`src/rtl/trap_csr_if.sv`:
```
`default_nettype none
// ============================================================================
// Module   : trap_csr_if
// Brief    : Trap/CSR request and response bundle between core and trap_csr.
// Revision : 1.0
// ============================================================================
interface trap_csr_if #(
    parameter int CSR_ADDR_W = 12
);
    logic                  MMU_WAIT;
    logic                  TRAP_EN;
    logic [31:0]           TRAP_PC;
    logic [31:0]           TRAP_CODE;
    logic [31:0]           TRAP_JMP_TO;
    logic                  MRET_EN;
    logic                  CSR_WREN;
    logic [CSR_ADDR_W-1:0] CSR_ADDR;
    logic [31:0]           CSR_WDATA;
    logic [31:0]           CSR_RDATA;
    logic [1:0]            TRAP_VEC_MODE;
    logic [31:0]           TRAP_VEC_BASE;
    logic                  INT_ALLOW;
    logic [1:0]            MODE;
    logic                  JMP_EN;
    logic [31:0]           JMP_TO;
    logic                  BUSY;

    modport master (
        output MMU_WAIT, TRAP_EN, TRAP_PC, TRAP_CODE, TRAP_JMP_TO, MRET_EN,
               CSR_WREN, CSR_ADDR, CSR_WDATA,
        input  CSR_RDATA, TRAP_VEC_MODE, TRAP_VEC_BASE, INT_ALLOW, MODE,
               JMP_EN, JMP_TO, BUSY
    );

    modport slave (
        input  MMU_WAIT, TRAP_EN, TRAP_PC, TRAP_CODE, TRAP_JMP_TO, MRET_EN,
               CSR_WREN, CSR_ADDR, CSR_WDATA,
        output CSR_RDATA, TRAP_VEC_MODE, TRAP_VEC_BASE, INT_ALLOW, MODE,
               JMP_EN, JMP_TO, BUSY
    );
endinterface
`default_nettype wire

```
`src/rtl/trap_csr.sv`:
```
`default_nettype none
// ============================================================================
// Module   : trap_csr
// Brief    : Machine-mode trap CSRs with trap entry / MRET redirect sequencing.
// Revision : 1.0
// ============================================================================
module trap_csr #(
    parameter logic [1:0] RESET_MODE = 2'b11,
    parameter int         CSR_ADDR_W = 12
) (
    input  wire logic  CLK,
    input  wire logic  RST,
    trap_csr_if.slave  bus
);
    localparam logic [CSR_ADDR_W-1:0] c_ADDR_MSTATUS  = CSR_ADDR_W'(12'h300);
    localparam logic [CSR_ADDR_W-1:0] c_ADDR_MTVEC    = CSR_ADDR_W'(12'h305);
    localparam logic [CSR_ADDR_W-1:0] c_ADDR_MSCRATCH = CSR_ADDR_W'(12'h340);
    localparam logic [CSR_ADDR_W-1:0] c_ADDR_MEPC     = CSR_ADDR_W'(12'h341);
    localparam logic [CSR_ADDR_W-1:0] c_ADDR_MCAUSE   = CSR_ADDR_W'(12'h342);

    typedef enum logic [0:0] {
        S_IDLE     = 1'b0,
        S_REDIRECT = 1'b1
    } state_t;

    state_t      state_q, state_d;
    logic        mie_q, mie_d;
    logic        mpie_q, mpie_d;
    logic [1:0]  mpp_q, mpp_d;
    logic [1:0]  mode_q, mode_d;
    logic [31:0] mtvec_q, mtvec_d;
    logic [31:0] mscratch_q, mscratch_d;
    logic [31:0] mepc_q, mepc_d;
    logic [31:0] mcause_q, mcause_d;
    logic [31:0] tgt_q, tgt_d;

    logic w_trap_go;
    logic w_mret_go;
    logic w_wr_mstatus, w_wr_mtvec, w_wr_mscratch, w_wr_mepc, w_wr_mcause;

    always_comb begin
        w_trap_go     = (state_q == S_IDLE) && bus.TRAP_EN;
        w_mret_go     = (state_q == S_IDLE) && bus.MRET_EN && !bus.TRAP_EN;
        w_wr_mstatus  = bus.CSR_WREN && (bus.CSR_ADDR == c_ADDR_MSTATUS);
        w_wr_mtvec    = bus.CSR_WREN && (bus.CSR_ADDR == c_ADDR_MTVEC);
        w_wr_mscratch = bus.CSR_WREN && (bus.CSR_ADDR == c_ADDR_MSCRATCH);
        w_wr_mepc     = bus.CSR_WREN && (bus.CSR_ADDR == c_ADDR_MEPC);
        w_wr_mcause   = bus.CSR_WREN && (bus.CSR_ADDR == c_ADDR_MCAUSE);

        state_d    = (state_q == S_REDIRECT) ? S_IDLE : state_q;
        mie_d      = mie_q;
        mpie_d     = mpie_q;
        mpp_d      = mpp_q;
        mode_d     = mode_q;
        mtvec_d    = w_wr_mtvec    ? bus.CSR_WDATA : mtvec_q;
        mscratch_d = w_wr_mscratch ? bus.CSR_WDATA : mscratch_q;
        mepc_d     = mepc_q;
        mcause_d   = mcause_q;
        tgt_d      = tgt_q;

        // Entry owns mstatus/mepc/mcause this cycle; a colliding CSR write to them is dropped.
        if (w_trap_go) begin
            mepc_d   = {bus.TRAP_PC[31:2], 2'b00};
            mcause_d = bus.TRAP_CODE;
            mpie_d   = mie_q;
            mie_d    = 1'b0;
            mpp_d    = mode_q;
            mode_d   = 2'b11;
            tgt_d    = bus.TRAP_JMP_TO;
            state_d  = S_REDIRECT;
        end else if (w_mret_go) begin
            mie_d    = mpie_q;
            mpie_d   = 1'b1;
            mode_d   = mpp_q;
            mpp_d    = 2'b00;
            tgt_d    = mepc_q;
            state_d  = S_REDIRECT;
        end else begin
            if (w_wr_mstatus) begin
                mie_d  = bus.CSR_WDATA[3];
                mpie_d = bus.CSR_WDATA[7];
                mpp_d  = bus.CSR_WDATA[12:11];
            end
            if (w_wr_mepc) begin
                mepc_d = {bus.CSR_WDATA[31:2], 2'b00};
            end
            if (w_wr_mcause) begin
                mcause_d = bus.CSR_WDATA;
            end
        end
    end

    always_ff @(posedge CLK or negedge RST) begin
        if (!RST) begin
            state_q    <= S_IDLE;
            mie_q      <= 1'b0;
            mpie_q     <= 1'b0;
            mpp_q      <= 2'b00;
            mode_q     <= RESET_MODE;
            mtvec_q    <= 32'h0;
            mscratch_q <= 32'h0;
            mepc_q     <= 32'h0;
            mcause_q   <= 32'h0;
            tgt_q      <= 32'h0;
        end else if (!bus.MMU_WAIT) begin
            state_q    <= state_d;
            mie_q      <= mie_d;
            mpie_q     <= mpie_d;
            mpp_q      <= mpp_d;
            mode_q     <= mode_d;
            mtvec_q    <= mtvec_d;
            mscratch_q <= mscratch_d;
            mepc_q     <= mepc_d;
            mcause_q   <= mcause_d;
            tgt_q      <= tgt_d;
        end
    end

    always_comb begin
        bus.CSR_RDATA = 32'h0;
        case (bus.CSR_ADDR)
            c_ADDR_MSTATUS:  bus.CSR_RDATA = {19'h0, mpp_q, 3'b000, mpie_q, 3'b000, mie_q, 3'b000};
            c_ADDR_MTVEC:    bus.CSR_RDATA = mtvec_q;
            c_ADDR_MSCRATCH: bus.CSR_RDATA = mscratch_q;
            c_ADDR_MEPC:     bus.CSR_RDATA = mepc_q;
            c_ADDR_MCAUSE:   bus.CSR_RDATA = mcause_q;
            default:         bus.CSR_RDATA = 32'h0;
        endcase
    end

    assign bus.JMP_EN        = (state_q == S_REDIRECT);
    assign bus.JMP_TO        = (state_q == S_REDIRECT) ? tgt_q : 32'h0;
    assign bus.BUSY          = (state_q != S_IDLE);
    assign bus.INT_ALLOW     = mie_q;
    assign bus.MODE          = mode_q;
    assign bus.TRAP_VEC_MODE = mtvec_q[1:0];
    assign bus.TRAP_VEC_BASE = {mtvec_q[31:2], 2'b00};

endmodule
`default_nettype wire

```
`src/flat_wrapper.sv`:
```
// flat-port wrapper written by rule: the top's interface ports become plain ports
module trap_csr_flat 
#(
    parameter logic [1:0] RESET_MODE = 2'b11,
    parameter int         CSR_ADDR_W = 12
)
  (CLK, RST, bus_MMU_WAIT, bus_TRAP_EN, bus_TRAP_PC, bus_TRAP_CODE, bus_TRAP_JMP_TO, bus_MRET_EN, bus_CSR_WREN, bus_CSR_ADDR, bus_CSR_WDATA, bus_CSR_RDATA, bus_TRAP_VEC_MODE, bus_TRAP_VEC_BASE, bus_INT_ALLOW, bus_MODE, bus_JMP_EN, bus_JMP_TO, bus_BUSY);
  trap_csr_if #(.CSR_ADDR_W(CSR_ADDR_W)) bus_i ();
  input  wire logic CLK;
  input  wire logic RST;
  input wire logic [$bits(bus_i.MMU_WAIT)-1:0] bus_MMU_WAIT;
  input wire logic [$bits(bus_i.TRAP_EN)-1:0] bus_TRAP_EN;
  input wire logic [$bits(bus_i.TRAP_PC)-1:0] bus_TRAP_PC;
  input wire logic [$bits(bus_i.TRAP_CODE)-1:0] bus_TRAP_CODE;
  input wire logic [$bits(bus_i.TRAP_JMP_TO)-1:0] bus_TRAP_JMP_TO;
  input wire logic [$bits(bus_i.MRET_EN)-1:0] bus_MRET_EN;
  input wire logic [$bits(bus_i.CSR_WREN)-1:0] bus_CSR_WREN;
  input wire logic [$bits(bus_i.CSR_ADDR)-1:0] bus_CSR_ADDR;
  input wire logic [$bits(bus_i.CSR_WDATA)-1:0] bus_CSR_WDATA;
  output wire logic [$bits(bus_i.CSR_RDATA)-1:0] bus_CSR_RDATA;
  output wire logic [$bits(bus_i.TRAP_VEC_MODE)-1:0] bus_TRAP_VEC_MODE;
  output wire logic [$bits(bus_i.TRAP_VEC_BASE)-1:0] bus_TRAP_VEC_BASE;
  output wire logic [$bits(bus_i.INT_ALLOW)-1:0] bus_INT_ALLOW;
  output wire logic [$bits(bus_i.MODE)-1:0] bus_MODE;
  output wire logic [$bits(bus_i.JMP_EN)-1:0] bus_JMP_EN;
  output wire logic [$bits(bus_i.JMP_TO)-1:0] bus_JMP_TO;
  output wire logic [$bits(bus_i.BUSY)-1:0] bus_BUSY;
  assign bus_i.MMU_WAIT = bus_MMU_WAIT;
  assign bus_i.TRAP_EN = bus_TRAP_EN;
  assign bus_i.TRAP_PC = bus_TRAP_PC;
  assign bus_i.TRAP_CODE = bus_TRAP_CODE;
  assign bus_i.TRAP_JMP_TO = bus_TRAP_JMP_TO;
  assign bus_i.MRET_EN = bus_MRET_EN;
  assign bus_i.CSR_WREN = bus_CSR_WREN;
  assign bus_i.CSR_ADDR = bus_CSR_ADDR;
  assign bus_i.CSR_WDATA = bus_CSR_WDATA;
  assign bus_CSR_RDATA = bus_i.CSR_RDATA;
  assign bus_TRAP_VEC_MODE = bus_i.TRAP_VEC_MODE;
  assign bus_TRAP_VEC_BASE = bus_i.TRAP_VEC_BASE;
  assign bus_INT_ALLOW = bus_i.INT_ALLOW;
  assign bus_MODE = bus_i.MODE;
  assign bus_JMP_EN = bus_i.JMP_EN;
  assign bus_JMP_TO = bus_i.JMP_TO;
  assign bus_BUSY = bus_i.BUSY;
  trap_csr #(.RESET_MODE(RESET_MODE), .CSR_ADDR_W(CSR_ADDR_W)) u_core (.CLK(CLK), .RST(RST), .bus(bus_i));
endmodule
```
`config.mk`:
```
export PLATFORM = asap7
export DESIGN_NAME = trap_csr_flat
export DESIGN_NICKNAME = d
export VERILOG_FILES = /design/src/rtl/trap_csr_if.sv /design/src/rtl/trap_csr.sv /design/src/flat_wrapper.sv
export SDC_FILE = /design/constraint.sdc
export NUM_CORES = 1
export LEC_CHECK = 0
export BUFFER_PORTS_ARGS = -buffer_cell BUFx2_ASAP7_75t_R
export CAP_MARGIN = 0
export CORE_MARGIN = 1
export CORE_UTILIZATION = 51
export CORNER = BC
export DETAILED_ROUTE_END_ITERATION = 8
export PLACE_DENSITY = 0.79
export SYNTH_ARGS = -nofsm -noshare
export SYNTH_HDL_FRONTEND = slang
export SYNTH_SLANG_ARGS = --single-unit
export TNS_END_PERCENT = 10
```
`constraint.sdc`:
```
# times in ps, capacitances in fF
create_clock -name CLK -period 320 [get_ports CLK]
set_clock_uncertainty 10 [all_clocks]
set_input_delay 80 -clock CLK [delete_from_list [all_inputs] [get_ports CLK]]
set_output_delay 80 -clock CLK [all_outputs]
set_load 2 [all_outputs]
```
Word level (Yosys, flattened, before mapping)
Cells that the tools add are included.
{"block": "word_totals", "wordCells": 60, "ff_bits": 167, "input_bits": 146}
{"block": "op_classes", "eq_ne": 6, "bitwise_logic": 2, "n_reduce_logical": 19, "n_mux": 23}
{"operator": "$mux 32", "count": 9}
{"operator": "$pmux 32 s5", "count": 1}
{"operator": "$eq 12x10->1 const B", "count": 5}
{"operator": "$mux 2", "count": 5}
{"operator": "$logic_and 1x1->1", "count": 8}
{"operator": "$mux 1", "count": 8}
{"operator": "$reduce_and 2->1", "count": 4}
{"operator": "$reduce_and 3->1", "count": 2}
{"operator": "$reduce_bool 2->1", "count": 3}
{"operator": "$reduce_bool 3->1", "count": 1}
{"operator": "$ne 2x1->1 const B", "count": 1}
{"operator": "$not 1->1", "count": 2}
{"operator": "$logic_not 1->1", "count": 1}

Logic depth before layout (Yosys ltp)
Gate-level depths: netlist (run 1).
{"block": "depth", "word_depth": 5, "depth_mapped": 8}

Worst setup path after synthesis (run 1)
No wires, ideal clock.
{"block": "synth_timing", "kind": "in2out", "start": "input port bus_CSR_ADDR[1]", "end": "output port bus_CSR_RDATA[15]", "cell_stages": 7, "required_time_ps": 230.0, "path_buffers": 3, "arrival_ps": 237.5, "setup_slack_ps": -7.5, "cell_sequence": "BUFx6f OR4x1 OR5x1 BUFx3 BUFx2 OA33x2 OAI21x1"}
{"block": "synth_between", "elab_chain_len": 2}
{"element": "start: declaration", "line_no": "flat_wrapper.sv:18", "text": "input wire logic [$bits(bus_i.CSR_ADDR)-1:0] bus_CSR_ADDR;"}
{"element": "$eq 12x10->1", "line_no": "trap_csr.sv:121", "text": "case (bus.CSR_ADDR)"}
{"element": "$pmux 32 s5 (*)", "line_no": "trap_csr.sv:121"}
{"element": "end: declaration", "line_no": "flat_wrapper.sv:20", "text": "output wire logic [$bits(bus_i.CSR_RDATA)-1:0] bus_CSR_RDATA;"}
Mark *: on every way between the ends. The rest lies on a longest branch, timed or not.

Worst setup path in the final report (run 1)
{"block": "layout_timing", "start": "input port bus_CSR_ADDR[4]", "end": "output port bus_CSR_RDATA[3]"}
The elaborated chain is that of the path after synthesis.

==> flow_summary.yaml, run 1 <==
status:
  run_status: "finished, violations left"
  violations: "setup timing"
sta:
  worst_pin_slew_ps: 238
  setup_viol: 32
  fin_crit_ps: 343
  hold_viol_final: 0
  fmax_ghz: 2.92
  maxSlewViolCount: 0
  min_period_over_period_pct: 107
  finalWorstSetupSlack_ps: -22.9
  rsz0062_at_grt: "true"
  max_slew_margin_pct: 25.6
  setup_tns_ps: -615
  holdWs_ps: 20.9
cells_and_area:
  areaGrowthSynthToFinish_pct: 21.5
  final_cell_area_sq_um: 192
  multiInputGateArea_sq_um: 79.2
  fill_cells: 1635
  diodes: 0
  drive_gt1_share_pct: 39.6
  final-seq-area_sq_um: 62.5
  final_nets: 1723
  stdcell_count: 1718
  utilization_pct: 63.5
routing:
  routedWlPerCell_microns: 2.68
  routed_wl_mm: 4.61
  drt_iter0_markers: 596
  dr.pass1.iters: 5
  via_per_inst: 8.12
  ant_nets: 0
  drc: 0
  dr_total_vias: 14000
placed_design:
  port_buffers: 244
  gp_congestion: 0.605
  hpwl_mm: 3.33
  dp.cells: 1678
  placed_cell_area_sq_um: 185
run:
  drv_cap: 0
synthesis:
  synth-xor-area-share_pct: 0
  syn_avg_cell_area_sq_um: 0.133
  synth-async-reset-ratio_pct: 100
  ys_types: 29
  yosys.area_share.adder_pct: 0
  yosysSeqAreaShare_pct: 39.5
  synth_comb_area_leader: "compound AO/OA/AOI/OAI gates"
  synthCells: 1195
  synth-seq-cells: 165
  synth_area_leaders: "DFFASRHQNx1, OA21x2, BUFx2, OR5x1, OAI21x1"
  synth_simple_gate_area_share_pct: 21.4
  synth.top_cell.area_share_pct: 39.5
  synth_compound_area_share_pct: 28.5
  netlist_area_sq_um: 158
  ys_warn_count: 1
  synth_area_leader_cell: "DFFASRHQNx1"
  ys.flop_type: "DFFASRHQNx1"
grt:
  track_usage_pct: 14.2
  grt.overflow.total: 0
  grt_pass1_vias: 12600
  grt_pass1_wl_mm: 6.88
  grt_max_degree: 69
critical_path:
  end_kind: "output pin"
  crit_arrival_ps: 253
  critPathRequiredTime_ps: 230
  critPathKind: "in -> out"
  critPathLaunchType: "input port"
  cp_max_fo: 8
floorplan:
  die_w_microns: 19.6
  die_area_sq_um: 385
  start_util_pct: 52.2
  fp.coreArea_sq_um: 303
  io_pins: 249
  die_y_microns: 19.6
  row_count: 64
power_and_ir_drop:
  power_density_nw_per_um2: 11900
  p_leak_nw: 109
  irDropWorstVdd_v: 0.00532
clock_tree:
  root_buffer: "BUFx4"
  cts_tree: "done"
  ctsHtreeMaxLevel: 4
  numCtsBuffers: 17
  cts.sink_count: 165
  clk_pin_slew_ps: 13
  clk_latency_ps: 63
  clockBufferDepth: 2
min_path:
  hold_path.class: "in -> reg"
[through the flow]
step	power (mW)	worst slack, ps
6_report	2.29	-22.9
3_5_place_dp	1.59	-27.4
2_1_floorplan	1.42	-0.205
5_1_grt	2.34	-22.7
4_1_cts	2.28	-14.1
3_3_place_gp	1.58	-26.8
[cell usage after synthesis, types with 34 or more instances]
cell type and number:
OA21x2 127, AO21x1 37, OR5x1 63, OR3x1 72, NOR2x1 34, OR4x1 39, OR2x2 40, DFFASRHQNx1 165
OA211x2 34, BUFx2 111, OAI21x1 62, INVx1 144, AOI21x1 61, NAND2x1 40
[area by class of cell]
class,instances,share of cell area (%)
Multi-Input combinational cell,752,41.1
Clock inverter,13,1.15
Tie cell,167,3.80
Timing Repair Buffer,330,14.3
Clock buffer,19,1.88
Sequential cell,165,32.5
Inverter,144,3.27
Tap cell,128,1.94
[sequential cells by signal, summed over array words and instances (netlist names)]
signal / count
u_core.mcause_q: 32
u_core.mscratch_q: 32
u_core.mtvec_q: 32
u_core.tgt_q: 32
u_core.mepc_q: 30
u_core.bus.MODE: 2
u_core.mpp_q: 2
u_core.bus.BUSY: 1
u_core.bus.INT_ALLOW: 1
u_core.mpie_q: 1
[worst max-delay path, stage by stage]
cell     delay [ps]
BUFx6f           10
OR4x1            29
OR5x2            50
BUFx6f           22
OA33x2           30
NAND2x1          11
BUFx3            16
[logic make-up after synthesis]
kind of cell	Yosys count
AOI/OAI and AO/OA	395
buffers and inverters	276
DFF	165
other	2
and+or+nand+nor	357
[worst paths after layout]
check | from | to | slack, ps | cells past startpoint
max | bus_CSR_ADDR[4] | bus_CSR_RDATA[3] | -23 | 7
min | bus_TRAP_JMP_TO[1] | u_core.tgt_q[1]$_DFFE_PN0P_ | 21 | 2
max reg2reg | u_core.bus.BUSY$_DFFE_PN0N_ | u_core.mepc_q[17]$_DFFE_PN0P_ | 29 | 5
min reg2reg | u_core.tgt_q[4]$_DFFE_PN0P_ | u_core.tgt_q[4]$_DFFE_PN0P_ | 30 | 1
max in group asynchronous | RST | u_core.mtvec_q[28]$_DFFE_PN0P_ | 186 | 2
min in group asynchronous | RST | u_core.tgt_q[4]$_DFFE_PN0P_ | 22 | 1
[layer usage]
layer | wire, microns | track usage (%) | up-vias
M1 | - | - | 4897
M2 | 1300 | 30.7 | 7355
M3 | 2300 | 29.9 | 1488
M4 | 769 | 4.26 | 212
M5 | 230 | 4.07 | 4
M6 | 1 | 0 | 2
M7 | 3 | 0.117 | -
[layout by cell type, fill, tap and decap left out, types with 2 or more instances in the layout]
cell type	n
BUFx2	209
DFFASRHQNx1	165
TIEHIx1	165
INVx1	144
OA21x2	127
BUFx3	95
OR3x1	72
OAI21x1	62
OR5x1	62
AOI21x1	61
OR2x2	40
NAND2x1	39
OR4x1	39
AO21x1	37
NOR2x1	34
OA211x2	34
OA33x2	33
AND3x1	33
AO221x1	32
AND2x2	31
BUFx6f	24
BUFx10	17
INVx5	7
AO32x1	4
NOR3x1	3
AOI22x1	3
AO22x1	2
TIELOx1	2
CKINVDCx5p33	2
CKINVDCx6p67	2
[report_power, final]
group / total (mW) / internal (mW) / switching, mW
Combinational: 0.707 / 0.345 / 0.362
Sequential: 0.883 / 0.769 / 0.113
Clock: 0.697 / 0.346 / 0.351
[timing repair]
action	CTS	global route
pin swaps	5	16
setup endpoints to repair	32	32
hold endpoints to repair	0	0
hold buffers	0	0
resized for setup	39	10
gates cloned	0	2
setup buffers	2	4
Power figures use the tool's default switching activity.
==> run 2, diff against run 1 <==
Settings changed: ABC_AREA set to 1.
==> run 2 against run 1 <==
  * The run now ends clean
  * Final area is 1.9% lower
  * Worst setup slack better by 25 ps
  * Routed wire length fell by 19%
  * Utilization up 0.78 points
  * Critical endpoint is now bus_CSR_RDATA[22]
==> flow_summary.yaml, run 2 <==
clock_tree:
  root_buffer: "BUFx4"
  cts_tree: "done"
  clk_latency_ps: 64
  cts.sink_count: 165
  clockBufferDepth: 2
  clk_pin_slew_ps: 14
  ctsHtreeMaxLevel: 4
  numCtsBuffers: 17
critical_path:
  r2r_slack_ps: 81
  startpoint: "bus_CSR_ADDR[2]"
  critPathKind: "in -> out"
  cp_max_fo: 12
  critPathRequiredTime_ps: 230
  reg2reg_from: "u_core.bus.BUSY$_DFFE_PN0N_"
  reg2reg_depth: 7
  critPathLaunchType: "input port"
  end_kind: "output pin"
  crit_arrival_ps: 228
sta:
  max_slew_margin_pct: 52.1
  finalWorstSetupSlack_ps: 2.34
  hold_viol_final: 0
  min_period_over_period_pct: 99.3
  fmax_ghz: 3.15
  worst_pin_slew_ps: 153
  setup_viol: 0
  maxSlewViolCount: 0
  fin_crit_ps: 318
  rsz0062_at_grt: "true"
cells_and_area:
  final_nets: 1710
  final_common_cell: "BUFx2"
  diodes: 0
  stdcell_count: 1702
  drive_gt1_share_pct: 22.9
  areaGrowthSynthToFinish_pct: 23.4
  mostFrequentLayoutCells: "BUFx2, INVx1, DFFASRHQNx1, TIEHIx1, AO21x1"
  utilization_pct: 64.2
  final_cell_area_sq_um: 189
grt:
  grt_pass1_wl_mm: 5.65
  track_usage_pct: 12.2
  grt.overflow.total: 0
  grt_max_degree: 67
  grt_pass1_vias: 10700
synthesis:
  synth.top_cell.area_share_pct: 40.9
  synth-xor-area-share_pct: 0
  synth_comb_area_leader: "simple AND/OR/NAND/NOR gates"
  yosys.area_share.adder_pct: 0
  netlist_area_sq_um: 153
  synth_simple_gate_area_share_pct: 26.4
  synth_common_cells: "INVx1, DFFASRHQNx1, AO21x1, NAND2x1, NOR2x1"
  synth-seq-cells: 165
  synth_area_leader_cell: "DFFASRHQNx1"
  yosysMostFrequentCell: "INVx1"
  ys_types: 26
  synthCells: 1164
  yosysSeqAreaShare_pct: 40.9
  syn_avg_cell_area_sq_um: 0.132
  ys.flop_type: "DFFASRHQNx1"
  synth-async-reset-ratio_pct: 100
  ys_warn_count: 1
  synth_compound_area_share_pct: 23.3
  synth_area_leaders: "DFFASRHQNx1, AO21x1, NAND2x1, NOR2x1, OAI21x1"
floorplan:
  die_area_sq_um: 373
  die_w_microns: 19.3
  die_y_microns: 19.3
  start_util_pct: 52.1
  row_count: 63
  io_pins: 249
  fp.coreArea_sq_um: 294
power_and_ir_drop:
  p_switching_mw: 0.882
  internal-power_mw: 1.45
  seq_power_share_pct: 36.1
  power_frac_clock_pct: 30.1
  irDropWorstVdd_v: 0.00476
  combPwrFrac_pct: 33.8
  p_leak_nw: 98.4
  swShare_pct: 37.7
  power_density_nw_per_um2: 12400
placed_design:
  post-place-ws_ps: -2.35
  gp_congestion: 0.579
  placed_cell_area_sq_um: 182
  hpwl_mm: 2.85
  port_buffers: 244
  dp.cells: 1668
run:
  drv_cap: 0
routing:
  drt_iter0_markers: 204
  routedWlPerCell_microns: 2.21
  dr.pass1.iters: 4
  via_per_inst: 6.89
  dr_total_vias: 11700
  ant_nets: 0
  routed_wl_mm: 3.75
  drc: 0
status:
  run_status: "finished clean"
min_path:
  hold_path.class: "in -> async"
==> run 2: changes by cell type in the layout (fill, tap and decap cells not counted), sizes merged, moves of 38 or more <==
cell   delta
OAI21    +39
NAND2   +106
OR2      -40
AO21    +124
NOR2    +113
AOI21    -59
OA21    -125
OR4      -38
OR5      -63
AOI22    +55
INV      +39
NAND3    +63
OR3      -73
==> run 2: cell type report <==
class / count / area [sq um]
fillers: 1511 / 105
multi-input cells: 733 / 76.7
flip-flops and latches: 165 / 62.5
repair buffers: 297 / 25.3
inverters: 183 / 8.22
tie cells: 167 / 7.30
clock buffers: 22 / 4.26
well taps: 126 / 3.67
clock inverters: 9 / 0.816
==> run 2: worst paths after layout <==
kind                                              endpoint
hold / removal             u_core.mcause_q[10]$_DFFE_PN0P_
max in group asynchronous  u_core.mcause_q[25]$_DFFE_PN0P_
min in group CLK               u_core.tgt_q[1]$_DFFE_PN0P_
setup / recovery                         bus_CSR_RDATA[22]
hold reg to reg             u_core.mcause_q[4]$_DFFE_PN0P_
setup reg to reg            u_core.mcause_q[2]$_DFFE_PN0P_
==> run 2: layer usage <==
metal	global-route usage, %	up-vias	routed length [microns]
M5	3.64	0	172
M3	22.4	920	1720
M1	-	4369	-
M7	0	-	0
M6	0	0	0
M2	30.2	6277	1310
M4	4.07	163	556
==> run 2: worst max-delay path, stage by stage <==
cell and delay [ps]:
BUFx2 13, NOR2x1 13, INVx2 10, NOR2x1 15, INVx2 10, NOR2x2 11, BUFx6f 17, AOI22x1 21
NAND2x1 8, BUFx2 16
==> run 2: cell families after synthesis <==
logic type	count (synthesis)
DFF	165
AOI/OAI and AO/OA	331
other	2
and+or+nand+nor	402
buffers and inverters	264
==> run 2: power by group through the flow <==
| stage | logic, mW | clock network (mW) | registers [mW] |
|---|---|---|---|
| final | 0.789 | 0.702 | 0.844 |
| after global routing | 0.826 | 0.727 | 0.851 |
| after CTS | 0.782 | 0.704 | 0.845 |
| after detailed placement | 0.778 | 0 | 0.858 |
| after global placement | 0.769 | 0 | 0.856 |
| after floorplan | 0.620 | 0 | 0.849 |
==> run 2: timing repair <==
action | CTS | global route
gates cloned | 2 | 0
hold buffers | 0 | 0
pin swaps | 9 | 22
gates resized for setup | 15 | 44
setup buffers | 0 | 1
endpoints found under the setup margin | 3 | 32
==> run 2: per-stage QoR <==
step	hold WS [ps]	TNS (ps)	power [mW]
global route	16.0	-40.5	2.40
floorplan	35.5	0	1.47
detailed placement	36.6	-4.89	1.64
global placement	36.4	-3.95	1.62
CTS	16.3	-7.67	2.33
finish	14.4	0	2.34
==> run 3, diff against run 2 <==
Settings changed: CELL_PAD_IN_SITES_DETAIL_PLACEMENT set to 0, CELL_PAD_IN_SITES_GLOBAL_PLACEMENT set to 1, CORE_UTILIZATION 51 to 40, PLACE_DENSITY 0.79 to unset, PLACE_DENSITY_LB_ADDON set to 0.1.
==> run 3 against run 2 <==
  * The run now ends with setup timing unresolved
  * Total power increased by 0.69%
  * First-iteration DRC count down 7.4%
  * Largest power group unchanged
  * Flip-flop and latch count is the same
  * Register-to-register slack lost 15 ps
  * Die area rose by 25%
  * Non-clock buffer count increased by 7
  * Clock power up 2%
  * Worst setup slack worse by 5.2 ps
  * Combinational power increased by 0.8%
  * Sequential share of layout area shrank 0.26 points
==> flow_summary.yaml, run 3 (same netlist as run 2, synthesis figures left out) <==
status:
  run_status: "finished, violations left"
  violations: "setup timing"
critical_path:
  r2r_slack_ps: 66
  cp_max_fo: 16
  reg2reg_from: "u_core.bus.BUSY$_DFFE_PN0N_"
  crit_arrival_ps: 233
  critPathRequiredTime_ps: 230
  end_kind: "output pin"
  crit_top_cell: "BUFx3"
  critPathLaunchType: "input port"
  critPathMaxStageDelay_ps: 31
  critPathSlowestCell: "OR4x1"
  startpoint: "bus_CSR_ADDR[0]"
  critPathKind: "in -> out"
  r2r_end: "u_core.tgt_q[27]$_DFFE_PN0P_"
  reg2reg_depth: 6
  crit_chain: "BUFx3 -> BUFx3 -> OR4x1 -> NOR2x2 -> BUFx12f -> AOI22x1 -> NAND2x1 -> BUFx2"
sta:
  rsz0062_at_grt: "true"
  max_slew_margin_pct: 54.4
  fmax_ghz: 3.10
  min_period_over_period_pct: 101
  setup_viol: 8
  finalWorstSetupSlack_ps: -2.81
  hold_viol_final: 0
  worst_pin_slew_ps: 146
  maxSlewViolCount: 0
  fin_crit_ps: 323
power_and_ir_drop:
  power_density_nw_per_um2: 12400
  p_total_mw: 2.35
  p_leak_nw: 99.9
  irDropWorstVdd_v: 0.00485
floorplan:
  row_count: 72
  io_pins: 249
  fp.coreArea_sq_um: 379
  die_w_microns: 21.6
  die_y_microns: 21.6
  die_area_sq_um: 465
  start_util_pct: 40.4
clock_tree:
  clk_latency_ps: 63
  cts.sink_count: 165
  cts_tree: "done"
  ctsHtreeMaxLevel: 4
  clockBufferDepth: 2
  clk_pin_slew_ps: 13
  numCtsBuffers: 17
  cts_hold_buf: 0
  root_buffer: "BUFx4"
routing:
  dr.pass1.iters: 4
  routed_wl_mm: 4.10
  ant_nets: 0
  dr_total_vias: 11800
  routedWlPerCell_microns: 2.37
  via_per_inst: 6.85
  drc: 0
  drt_iter0_markers: 189
cells_and_area:
  stdcell_count: 1727
  mostFrequentLayoutCells: "BUFx2, INVx1, DFFASRHQNx1, TIEHIx1, AO21x1"
  fill_cells: 2194
  diodes: 0
  drive_gt1_share_pct: 23.3
  final_nets: 1717
  final_common_cell: "BUFx2"
  areaGrowthSynthToFinish_pct: 24.3
grt:
  grt_pass1_wl_mm: 6.06
  grt.overflow.total: 0
  track_usage_pct: 10.7
  grt_pass1_vias: 10600
  grt_max_degree: 63
placed_design:
  port_buffers: 244
  gp_congestion: 0.571
  post-place-ws_ps: -5.36
  hpwl_mm: 3.10
  dp.cells: 1687
min_path:
  hold_path.class: "in -> async"
run:
  drv_cap: 0
run 3: per-layer routing:
layer / track usage [%] / wire [microns] / vias to the layer above
M1: - / - / 4383
M2: 27.0 / 1750 / 6603
M3: 19.6 / 1830 / 691
M4: 3.39 / 394 / 153
M5: 2.70 / 132 / 2
M6: 0 / 0 / 0
M7: 0 / 0 / -
run 3: area by class of cell:
type	count	area, sq um	share of cell area [%]
multi-input combinational	733	76.6	40.3
sequential	165	62.5	32.9
timing repair buffer	304	26.3	13.8
inverter	183	8.21	4.31
tie	167	7.30	3.84
clock buffer	25	4.68	2.46
tap	144	4.20	2.21
clock inverter	6	0.481	0.253
run 3: per-stage QoR:
stage          cell area (sq um)  util, %  hold WS (ps)  TNS (ps)
2_1_floorplan                160        -          35.5         0
3_3_place_gp                 182     48.1          36.3     -66.0
3_5_place_dp                 182     48.1          36.8     -56.7
4_1_cts                      189     49.7          15.4   -0.0126
5_1_grt                      190     50.2          12.7     -87.3
6_report                     190     50.2          14.2     -13.7
run 3: what timing repair did:
item                                    in CTS  in global routing
endpoints found under the setup margin      26                 27
resized for setup                           26                 31
setup buffers                                2                  4
gates cloned                                 1                  2
pin swaps                                   12                  8
run 3: critical path: cells and delay by family:
kind,cells,cell delay [ps]
compound gates,1,15
buf+inv,4,61
simple gates,3,60
run 3: power by group:
group	total [mW]	switching, mW	internal (mW)
combinational	0.795	0.497	0.299
clock	0.714	0.303	0.410
sequential	0.842	0.0769	0.766
run 3: worst max-delay path by stage:
| stage | end | slack (ps) | cells past startpoint |
|---|---|---|---|
| after floorplan | bus_CSR_RDATA[15] | 15 | 8 |
| after global placement | bus_CSR_RDATA[8] | -6 | 10 |
| after detailed placement | bus_CSR_RDATA[8] | -5 | 10 |
| after CTS | bus_CSR_RDATA[15] | -0.01 | 10 |
| after global routing | bus_CSR_RDATA[30] | -7 | 8 |
| final | bus_CSR_RDATA[30] | -3 | 8 |
